File: src/rtl/fcc_pkg.sv
// Shared constants and helpers for the router flow-control credit logic.
package fcc_pkg;

    localparam int PORT_N           = 0;
    localparam int PORT_S           = 1;
    localparam int PORT_E           = 2;
    localparam int PORT_W           = 3;
    localparam int PORT_L           = 4;
    localparam int NUM_ROUTER_PORTS = 5;
    localparam int FCC_DEFAULT_DEPTH = 4;

    // Counter width able to hold every value 0..depth inclusive.
    function automatic int credit_width(input int depth);
        return $clog2(depth + 1);
    endfunction

endpackage

File: src/rtl/fcc_credit_counter.sv
// One channel of credit tracking: saturating counter, sticky over/underflow
// flags and the send-enable / low-watermark decode.
module fcc_credit_counter
    import fcc_pkg::*;
#(
    parameter int BUF_DEPTH = FCC_DEFAULT_DEPTH,
    parameter int LOW_WM    = 1,
    parameter int CW        = credit_width(BUF_DEPTH)
) (
    input  logic          clk,
    input  logic          rst_n,
    input  logic          incr_i,
    input  logic          decr_i,
    input  logic          clear_err_i,
    output logic [CW-1:0] cnt_o,
    output logic          en_o,
    output logic          low_o,
    output logic          ovf_err_o,
    output logic          udf_err_o
);

    localparam logic [CW-1:0] DEPTH_C = CW'(BUF_DEPTH);
    localparam logic [CW-1:0] LOW_C   = CW'(LOW_WM);
    localparam logic [CW-1:0] ONE_C   = CW'(1);
    localparam logic [CW-1:0] ZERO_C  = {CW{1'b0}};

    logic [CW-1:0] cnt_d, cnt_q;
    logic          ovf_d, ovf_q;
    logic          udf_d, udf_q;
    logic          ovf_set_s, udf_set_s;

    // Next-state: simultaneous incr+decr cancels, so it is legal at either bound.
    always_comb begin
        cnt_d     = cnt_q;
        ovf_set_s = 1'b0;
        udf_set_s = 1'b0;
        case ({incr_i, decr_i})
            2'b10: begin
                if (cnt_q < DEPTH_C) begin
                    cnt_d = cnt_q + ONE_C;
                end else begin
                    ovf_set_s = 1'b1;
                end
            end
            2'b01: begin
                if (cnt_q != ZERO_C) begin
                    cnt_d = cnt_q - ONE_C;
                end else begin
                    udf_set_s = 1'b1;
                end
            end
            default: cnt_d = cnt_q;
        endcase
        // A clear wins over an error raised in the same cycle.
        ovf_d = clear_err_i ? 1'b0 : (ovf_q | ovf_set_s);
        udf_d = clear_err_i ? 1'b0 : (udf_q | udf_set_s);
    end

    // State registers with synchronous active-low reset to a full credit pool.
    always_ff @(posedge clk) begin
        if (!rst_n) begin
            cnt_q <= DEPTH_C;
            ovf_q <= 1'b0;
            udf_q <= 1'b0;
        end else begin
            cnt_q <= cnt_d;
            ovf_q <= ovf_d;
            udf_q <= udf_d;
        end
    end

    assign cnt_o     = cnt_q;
    assign en_o      = (cnt_q != ZERO_C);
    assign low_o     = (cnt_q <= LOW_C);
    assign ovf_err_o = ovf_q;
    assign udf_err_o = udf_q;

endmodule

File: src/rtl/fcc_credit_array.sv
// Parametrised flow-control credit block: one independent credit counter per
// output channel, with readable counts, low-watermark and sticky error flags.
module fcc_credit_array
    import fcc_pkg::*;
#(
    parameter int NUM_PORTS = NUM_ROUTER_PORTS,
    parameter int BUF_DEPTH = FCC_DEFAULT_DEPTH,
    parameter int LOW_WM    = 1,
    localparam int CW       = credit_width(BUF_DEPTH)
) (
    input  logic                    clk,
    input  logic                    rst_n,
    input  logic [NUM_PORTS-1:0]    incr_i,
    input  logic [NUM_PORTS-1:0]    decr_i,
    input  logic                    clear_err_i,
    output logic [NUM_PORTS-1:0]    credit_en_o,
    output logic [NUM_PORTS-1:0]    credit_low_o,
    output logic [NUM_PORTS*CW-1:0] credit_cnt_o,
    output logic [NUM_PORTS-1:0]    ovf_err_o,
    output logic [NUM_PORTS-1:0]    udf_err_o
);

    for (genvar p = 0; p < NUM_PORTS; p++) begin : g_ch
        fcc_credit_counter #(
            .BUF_DEPTH (BUF_DEPTH),
            .LOW_WM    (LOW_WM),
            .CW        (CW)
        ) u_cnt (
            .clk         (clk),
            .rst_n       (rst_n),
            .incr_i      (incr_i[p]),
            .decr_i      (decr_i[p]),
            .clear_err_i (clear_err_i),
            .cnt_o       (credit_cnt_o[p*CW +: CW]),
            .en_o        (credit_en_o[p]),
            .low_o       (credit_low_o[p]),
            .ovf_err_o   (ovf_err_o[p]),
            .udf_err_o   (udf_err_o[p])
        );
    end

endmodule

File: config.mk
export PLATFORM = ihp-sg13g2
export DESIGN_NAME = fcc_credit_array
export DESIGN_NICKNAME = d
export VERILOG_FILES = /design/src/rtl/fcc_pkg.sv /design/src/rtl/fcc_credit_counter.sv /design/src/rtl/fcc_credit_array.sv
export SDC_FILE = /design/constraint.sdc
export NUM_CORES = 1
export LEC_CHECK = 0
export BUFFER_PORTS_ARGS = -buffer_cell sg13g2_buf_2
export CAP_MARGIN = 20
export CORE_MARGIN = 20
export CORE_UTILIZATION = 56
export DETAILED_ROUTE_END_ITERATION = 7
export PLACE_DENSITY = 0.88
export SKIP_CTS_REPAIR_TIMING = 1
export SLEW_MARGIN = 20
export SYNTH_ARGS = -nofsm -noshare
export SYNTH_HDL_FRONTEND = slang
export SYNTH_SLANG_ARGS = --single-unit
File: constraint.sdc
create_clock -name clk -period 1.45 [get_ports clk]
set_input_delay 0.145 -clock clk [delete_from_list [all_inputs] [get_ports clk]]
set_output_delay 0.145 -clock clk [all_outputs]
set_load 0.01 [all_outputs]
==> impl_metrics.ini, run 1 <==
[floorplan]
num_tap_cells = 0
fp-row-count = 17
chipHeight_um = 108
core_mm2 = 0.00435
io_pins = 48
start_util = 0.593
die_area_mm2 = 0.0116
die_w_um = 108

[worst_setup_path]
start_kind = flop
r2r_cells = 4
arrival_ns = 0.83
critPathKind = reg -> out
required_ns = 1.31
critPathMaxFanout = 8
endpoint_kind = output pin

[timing]
drv_fanout = 0
fin_setup_tns_ns = 0
whs_ns = 0.119
tightest_slew_ns = 0.185
min_period_ns = 0.975
fin_crit_sh = 0.672
fin_skew_ns = 0.00787
hold_viol = 0
fmax_mhz = 1030
slew_violations = 0
setup_violations = 0
slew_headroom = 0.926
rsz0062_at_grt = no

[layout]
fillers = 233
nNetsFinal = 254
final_layout_size_suffix_gt1_frac = 0.260
multiInputGateArea_mm2 = 0.00109
stdcell_area_mm2 = 0.00310
diodes = 0
final-seq-area_mm2 = 0.00122
area_growth_syn_to_layout_pct = 20.3

[global_route]
grt_pass1_vias = 1256
grt_overflow = 0
track_usage = 0.0597
antenna_found_initial = 0
grt_pass1_wl_mm = 7.50
grt_max_degree = 9

[power]
fin_total_pwr_mw = 1.51
vdd_drop_max_mv = 2.62
power.density_mw_per_mm2 = 486
power.leakage_nw = 88.4

[synthesis]
yosys_warnings = 1
synth_seq_area_share = 0.475
syn_area_per_cell_um2 = 14.2
synthCells = 182
synth_area_mm2 = 0.00258
synth-seq-cells = 25
synth_cell_types = 19

[run_status]
status = completed

[cts]
h-tree-depth = 2
cts_tree = built
insertion_delay_ns = 0.21
cts_root_buf = buf_2
clk_pin_slew_ns = 0.08
cts_buffers = 5
cts_num_sinks = 25
cts_buffer_depth = 2

[routing]
avgRoutedWirePerCell_um = 19.6
antenna_left = 0
drt-initial-drc-count = 76
viasPerCell = 5.16
dr.pass1.iters = 4
via_count = 1248
drc = 0
drt_wl_total_mm = 4.74

[placed_design]
port_buffers = 47
place_area_mm2 = 0.00304
gp_congestion = 0.537
hpwl_mm = 3.76

[min_path]
hold_class = in -> reg
min_path_cells = 2

[run]
cap_violations = 0
power breakdown:
| part | switching, mW | total, mW | internal, mW |
|---|---|---|---|
| logic | 0.136 | 0.262 | 0.126 |
| clock network | 0.145 | 0.221 | 0.0756 |
| registers | 0.0461 | 1.03 | 0.980 |
| total | 0.327 | 1.51 | 1.18 |
synth_stat cells (all sizes together):
cell type / number / area [um2]
a21o: 1 / 12.7
a21oi: 31 / 287
a221oi: 4 / 58.1
a22oi: 9 / 97.6
buf: 21 / 152
dfrbpq: 25 / 1220
inv: 20 / 109
nand2: 5 / 36.3
nand2b: 6 / 54.4
nand3: 2 / 18.1
nand3b: 1 / 12.7
nor2: 19 / 138
nor2b: 18 / 200
nor3: 4 / 36.3
o21ai: 5 / 45.4
or2: 10 / 90.7
tiehi: 1 / 7.26
metal layers:
layer   wire length [um]  GRT usage
Metal2              2420      0.148
Metal3              2250     0.0968
Metal4                65          0
Metal5                 0          0
registers in the layout, indices dropped and copies added (netlist names):
name and count:
g_ch.u_cnt.ovf_err_o 5, g_ch.u_cnt.udf_err_o 5, g_ch.u_cnt.cnt_o 15
area by class of cell:
| type | count | area share |
|---|---|---|
| multi-input cells | 115 | 0.350 |
| clock inverters | 3 | 0.00526 |
| clock buffers | 5 | 0.0146 |
| tie cells | 25 | 0.0584 |
| repair buffers | 49 | 0.142 |
| flip-flops and latches | 25 | 0.395 |
| inverters | 20 | 0.0351 |
worst max-delay path, stage by stage (launching register included):
cell	delay, ns
dfrbpq_1	0.26
or2_1	0.15
nor2_1	0.09
inv_1	0.04
buf_2	0.08
cells in the final DEF, fill, tap and decap left out:
master	instances
o21ai_1	5
buf_1	2
tiehi	25
a21oi_2	1
buf_2	52
inv_1	23
a221oi_1	4
nand3b_1	1
a21oi_1	30
dfrbpq_1	25
nand3_1	2
or2_1	10
a21o_1	1
nand2b_1	6
nand2_1	5
nor2b_1	8
a22oi_1	9
nor3_1	4
nor2b_2	10
nor2_1	19
cell families (layout without fill, tap and decap cells):
logic type | after synthesis | in the layout | share of synthesized area
simple gates | 65 | 65 | 0.227
compound gates | 50 | 50 | 0.194
buf+inv | 41 | 77 | 0.101
flops | 25 | 25 | 0.475
other cells | 1 | 25 | 0.00281
per-stage QoR:
stage,utilization,std cells,setup WS [ns]
final,0.714,242,0.475
after floorplan,-,206,0.721
after CTS,0.714,242,0.468
after global routing,0.714,242,0.392
after global placement,0.700,234,0.608
after detailed placement,0.700,234,0.617
path summary, 6_finish.rpt:
kind / startpoint / end / slack (ns)
worst max-delay path: g_ch[3].u_cnt.cnt_o[2]$_SDFFE_PN1P_ / credit_en_o[3] / 0.48
worst min-delay path: rst_n / g_ch[3].u_cnt.cnt_o[2]$_SDFFE_PN1P_ / 0.12
worst max register to register: g_ch[3].u_cnt.cnt_o[0]$_SDFFE_PN0P_ / g_ch[3].u_cnt.cnt_o[1]$_SDFFE_PN0P_ / 0.66
worst min register to register: g_ch[4].u_cnt.ovf_err_o$_SDFF_PP0_ / g_ch[4].u_cnt.ovf_err_o$_SDFF_PP0_ / 0.29
No activity file was read; power rests on OpenSTA's default activity.
==> inputs of run 2 (changes only) <==
Settings changed: ABC_AREA set to 1, CORE_UTILIZATION 56 to 53, PLACE_DENSITY 0.88 to 0.83.
Clock period 1.45 ns to 0.9 ns, I/O delays scaled along.
==> run 2 against run 1 <==
Final cell count is 6.6% higher. Sequential power rose by 57%. Largest power group unchanged. Sequential share of layout area is 2.0 points lower. Critical endpoint is now g_ch[4].u_cnt.cnt_o[1]$_SDFFE_PN0P_. Clock skew decreased by 0.0047 ns.
==> impl_metrics.ini, run 2 <==
[cts]
cts_buffer_depth = 2
cts_tree = built
insertion_delay_ns = 0.19
cts_root_buf = buf_4
cts_num_sinks = 25
h-tree-depth = 2
cts_buffers = 5
clk_pin_slew_ns = 0.05

[worst_setup_path]
r2r_cells = 6
path_buf_inv = 0
endpoint_kind = flop
cp.depth = 6
reg2reg_from = g_ch[4].u_cnt.cnt_o[1]$_SDFFE_PN0P_
critPathMaxFanout = 5
crit_top_cell = nand2_2
path_cells = nor2_2 -> nand2_2 -> nand2_2 -> nand2b_2 -> nor2b_1 -> nor3_2
crit_slowest_cell = dfrbpq_1
required_ns = 0.96
start_kind = flop
rrSetupSlack_ns = 0.09
arrival_ns = 0.87
slowest_delay_ns = 0.22
endpoint = g_ch[4].u_cnt.cnt_o[1]$_SDFFE_PN0P_
critical_path.top_delay_family = simple AND/OR/NAND/NOR gates
critPathKind = reg -> reg
r2r_end = g_ch[4].u_cnt.cnt_o[1]$_SDFFE_PN0P_
startpoint = g_ch[4].u_cnt.cnt_o[1]$_SDFFE_PN0P_

[synthesis]
yosys_warnings = 1
post-synth-top-count-cell = nor2_1
synth_cell_types = 19
yosysTopAreaCell = dfrbpq_1
ys_top_cells_by_count = 26 x nor2_1, 25 x dfrbpq_1, 22 x buf_1, 22 x inv_1, 18 x nand2_1
synthCells = 199
ys_top_cells_by_area = dfrbpq_1 45%, nor2_1 6.9%, buf_1 5.9%, nand2_2 5.6%, nand3_1 5.0%
yosysTopAreaCellShare = 0.449
synth_area_mm2 = 0.00273
synth-seq-cells = 25
syn_area_per_cell_um2 = 13.7
synthFlopType = dfrbpq_1
synth_seq_area_share = 0.449

[power]
power.density_mw_per_mm2 = 751
vdd_drop_max_mv = 5.87
power.leakage_nw = 114

[layout]
post-route-util = 0.673
diodes = 0
stdcell_area_mm2 = 0.00327
nNetsFinal = 270
largest_reg_flops = 15
layout_commonest_cell = buf_2
fin_cells = 258
area_growth_syn_to_layout_pct = 20.0
final_layout_size_suffix_gt1_frac = 0.306
mostFrequentLayoutCells = 48 x buf_2, 26 x nor2_1, 25 x inv_1, 25 x dfrbpq_1, 25 x tiehi

[routing]
antenna_left = 0
drt-initial-drc-count = 48
via_count = 1218
drt_wl_total_mm = 4.40
dr.pass1.iters = 4
avgRoutedWirePerCell_um = 17.1
drc = 0
viasPerCell = 4.72

[global_route]
grt_pass1_vias = 1286
antenna_found_initial = 0
grt_max_degree = 9
track_usage = 0.0517
grt_pass1_wl_mm = 7.19
grt_overflow = 0

[floorplan]
io_pins = 48
chipHeight_um = 112
fp-row-count = 18
start_util = 0.560
die_w_um = 112
num_tap_cells = 0
core_mm2 = 0.00487
die_area_mm2 = 0.0125

[timing]
setup_violations = 0
fin_setup_tns_ns = 0
slew_violations = 0
rsz0062_at_grt = no
finalWorstSetupSlack_ns = 0.0893
fin_crit_sh = 0.901
slew_headroom = 0.942
drv_fanout = 0
min_period_ns = 0.811
fin_skew_ns = 0.00317
hold_viol = 0
fmax_mhz = 1230
tightest_slew_ns = 0.146

[placed_design]
dp.cells = 250
place_area_mm2 = 0.00318
gp_congestion = 0.505
preCtsSetupSlack_ns = 0.102
hpwl_mm = 3.70
port_buffers = 47

[min_path]
hold_class = in -> reg

[run]
cap_violations = 0

[run_status]
status = completed
[run 2: cell types whose count changed after synthesis, moves of 6 or more]
| cell | delta |
|---|---|
| nand2_2 | +14 |
| a22oi_1 | -9 |
| nor2_1 | +7 |
| xnor2_1 | +6 |
| nand2_1 | +13 |
| nor2_2 | +10 |
| a21oi_1 | -20 |
| nor2b_2 | -10 |
| or2_1 | -10 |
| nand3_1 | +13 |
[run 2: kinds of logic (layout without fill, tap and decap cells)]
logic type / Yosys count / after routing / share of synthesized area
AND/OR/NAND/NOR: 97 / 97 / 0.314
buffers and inverters: 44 / 79 / 0.102
flip-flops: 25 / 25 / 0.449
AO/OA/AOI/OAI: 22 / 22 / 0.0785
XOR/XNOR: 10 / 10 / 0.0532
other: 1 / 25 / 0.00266
[run 2: final cells by class]
class	count	area [um2]
Clock buffer	5	72.6
Clock inverter	3	16.3
Fill cell	258	1590
Inverter	22	120
Multi-Input combinational cell	129	1220
Sequential cell	25	1220
Tie cell	25	181
Timing Repair Buffer	49	443
[run 2: worst reg2reg max path, stage by stage, from the launching register on]
cell	delay, ns
dfrbpq_1	0.22
nor2_2	0.12
nand2_2	0.08
nand2_2	0.04
nand2b_2	0.07
nor2b_1	0.09
nor3_2	0.07
[run 2: layer usage]
| layer | up-vias | wire length [um] | GRT usage |
|---|---|---|---|
| Metal5 | - | 12 | 0 |
| Metal4 | 2 | 41 | 0 |
| Metal3 | 7 | 1990 | 0.0809 |
| Metal2 | 502 | 2360 | 0.133 |
| Metal1 | 707 | - | - |
[run 2: worst min path at each step]
stage | cells past startpoint | slack, ns | start | endpoint
floorplan | 3 | 0.24 | decr_i[4] | g_ch[4].u_cnt.ovf_err_o$_SDFF_PP0_
finish | 2 | 0.1 | rst_n | g_ch[1].u_cnt.cnt_o[2]$_SDFFE_PN1P_
global route | 3 | 0.09 | rst_n | g_ch[1].u_cnt.cnt_o[1]$_SDFFE_PN0P_
global placement | 2 | 0.27 | g_ch[3].u_cnt.ovf_err_o$_SDFF_PP0_ | g_ch[3].u_cnt.ovf_err_o$_SDFF_PP0_
CTS | 3 | 0.09 | rst_n | g_ch[1].u_cnt.cnt_o[1]$_SDFFE_PN0P_
detailed placement | 2 | 0.27 | g_ch[4].u_cnt.ovf_err_o$_SDFF_PP0_ | g_ch[4].u_cnt.ovf_err_o$_SDFF_PP0_
[run 2: where the power goes]
part | internal [mW] | switching, mW | total (mW)
clock network | 0.215 | 0.224 | 0.439
registers | 1.57 | 0.0516 | 1.62
logic | 0.178 | 0.221 | 0.399
[run 2: stage by stage]
| step | power, mW | hold WS, ns |
|---|---|---|
| after floorplan | 1.91 | 0.236 |
| after global placement | 2.04 | 0.270 |
| after detailed placement | 2.04 | 0.273 |
| after CTS | 2.48 | 0.0922 |
| after global routing | 2.57 | 0.0926 |
| final | 2.46 | 0.0977 |
==> inputs of run 3 (changes only) <==
Settings changed: ABC_AREA 1 to not set, CORE_UTILIZATION 53 to 52.
==> run 3 against run 2 <==
Global-route usage up 0.38 points. Hold slack worse by 0.031 ns. Register-to-register slack about the same. Via count up 3.0%. Die area down 2.3%. First-iteration DRC count up 10%. Clock power up 4%. Highest routed layer is now Metal4. Sequential share of layout area up 1.2 points. Clock skew about the same. Largest cell class unchanged. Sequential cell count unchanged.
==> impl_metrics.ini, run 3 (synthesis gave the netlist of run 1 again) <==
[run_status]
status = completed

[timing]
min_period_ns = 0.845
hold_viol = 0
drv_fanout = 0
whs_ns = 0.0665
tightest_slew_ns = 0.176
rsz0062_at_grt = yes
fmax_mhz = 1180
fin_crit_sh = 0.939
slew_headroom = 0.930
setup_violations = 0
fin_skew_ns = 0.00291
slew_violations = 0

[routing]
drc = 0
drt-initial-drc-count = 53
via_count = 1255
dr.pass1.iters = 4
antenna_left = 0
drt_wl_total_mm = 4.79
avgRoutedWirePerCell_um = 19.2
viasPerCell = 5.02

[cts]
cts_tree = built
h-tree-depth = 2
cts_buffer_depth = 2
insertion_delay_ns = 0.19
cts_root_buf = buf_4
cts_buffers = 5
cts_num_sinks = 25
clk_pin_slew_ns = 0.05

[floorplan]
io_pins = 48
die_area_mm2 = 0.0122
fp-row-count = 17
core_mm2 = 0.00450
start_util = 0.573
num_tap_cells = 0
die_w_um = 110
chipHeight_um = 110

[layout]
area_growth_syn_to_layout_pct = 24.8
final-seq-area_mm2 = 0.00124
layout_commonest_cell = buf_2
stdcell_area_mm2 = 0.00322
final_layout_size_suffix_gt1_frac = 0.304
largest_reg_flops = 15
diodes = 0
multiInputGateArea_mm2 = 0.00110
fin_cells = 250
mostFrequentLayoutCells = 47 x buf_2, 30 x a21oi_1, 25 x tiehi, 23 x inv_1, 16 x nor2_1
fillers = 235
nNetsFinal = 262

[worst_setup_path]
required_ns = 0.81
slowest_delay_ns = 0.21
rrSetupSlack_ns = 0.09
critical_path.top_delay_family = simple AND/OR/NAND/NOR gates
arrival_ns = 0.75
endpoint_kind = output pin
start_kind = flop
critPathMaxFanout = 6
path_buf_inv = 2
path_cells = or2_1 -> nor2_1 -> inv_1 -> buf_2
crit_slowest_cell = dfrbpq_2
critPathKind = reg -> out

[power]
power.leakage_nw = 94.5
vdd_drop_max_mv = 8.06
power.density_mw_per_mm2 = 801
fin_total_pwr_mw = 2.58

[placed_design]
place_area_mm2 = 0.00306
hpwl_mm = 3.81
dp.cells = 237
gp_congestion = 0.545
port_buffers = 47

[global_route]
busiest_layer = Metal2
grt_use_metal3 = 0.0809
antenna_found_initial = 0
grt_pass1_vias = 1230
grt_use_metal4 = 0
grt_pass1_wl_mm = 7.57
grt_max_degree = 9
track_usage = 0.0555
grt_overflow = 0
grt_util_metal2 = 0.150

[min_path]
hold_class = in -> reg

[run]
cap_violations = 0
run 3: changes by cell type in the layout (fill, tap and decap cells not counted), moves of 9 or more:
cell      before  now
dfrbpq_1      25   15
a21oi_1       10   30
nand3_1       15    2
nor2b_2        0   10
nand2_2       14    0
nand2_1       18    5
buf_1          1   10
nor2_1        26   16
dfrbpq_2       0   10
or2_1          0   10
a22oi_1        0    9
run 3: path summary, 6_finish.rpt:
kind	start	to	cells past startpoint
worst max-delay path	g_ch[2].u_cnt.cnt_o[1]$_SDFFE_PN0P_	credit_en_o[2]	4
worst min-delay path	rst_n	g_ch[2].u_cnt.cnt_o[2]$_SDFFE_PN1P_	2
worst max register to register	g_ch[3].u_cnt.cnt_o[2]$_SDFFE_PN1P_	g_ch[3].u_cnt.cnt_o[1]$_SDFFE_PN0P_	5
worst min register to register	g_ch[0].u_cnt.ovf_err_o$_SDFF_PP0_	g_ch[0].u_cnt.ovf_err_o$_SDFF_PP0_	2
run 3: per-layer routing:
layer,routed length [um],up-vias
Metal5,0,-
Metal4,40,0
Metal3,2030,13
Metal2,2720,526
Metal1,-,716
run 3: stage by stage:
step | util | TNS [ns] | worst slack, ns
floorplan | - | 0 | 0.171
global placement | 0.681 | 0 | 0.141
detailed placement | 0.681 | 0 | 0.133
CTS | 0.700 | -0.0182 | -0.0109
global route | 0.715 | 0 | 0.000952
finish | 0.715 | 0 | 0.0553
run 3: where the power goes:
| part | internal, mW | switching, mW |
|---|---|---|
| clock network | 0.215 | 0.240 |
| logic | 0.217 | 0.233 |
| registers | 1.60 | 0.0692 |
run 3: layout make-up:
cell class                 instances  area share
clock buffer                       5      0.0225
clock inverter                     3     0.00507
inverter                          20      0.0338
multi-input combinational        115       0.341
sequential                        25       0.386
tie                               25      0.0564
timing repair buffer              57       0.155
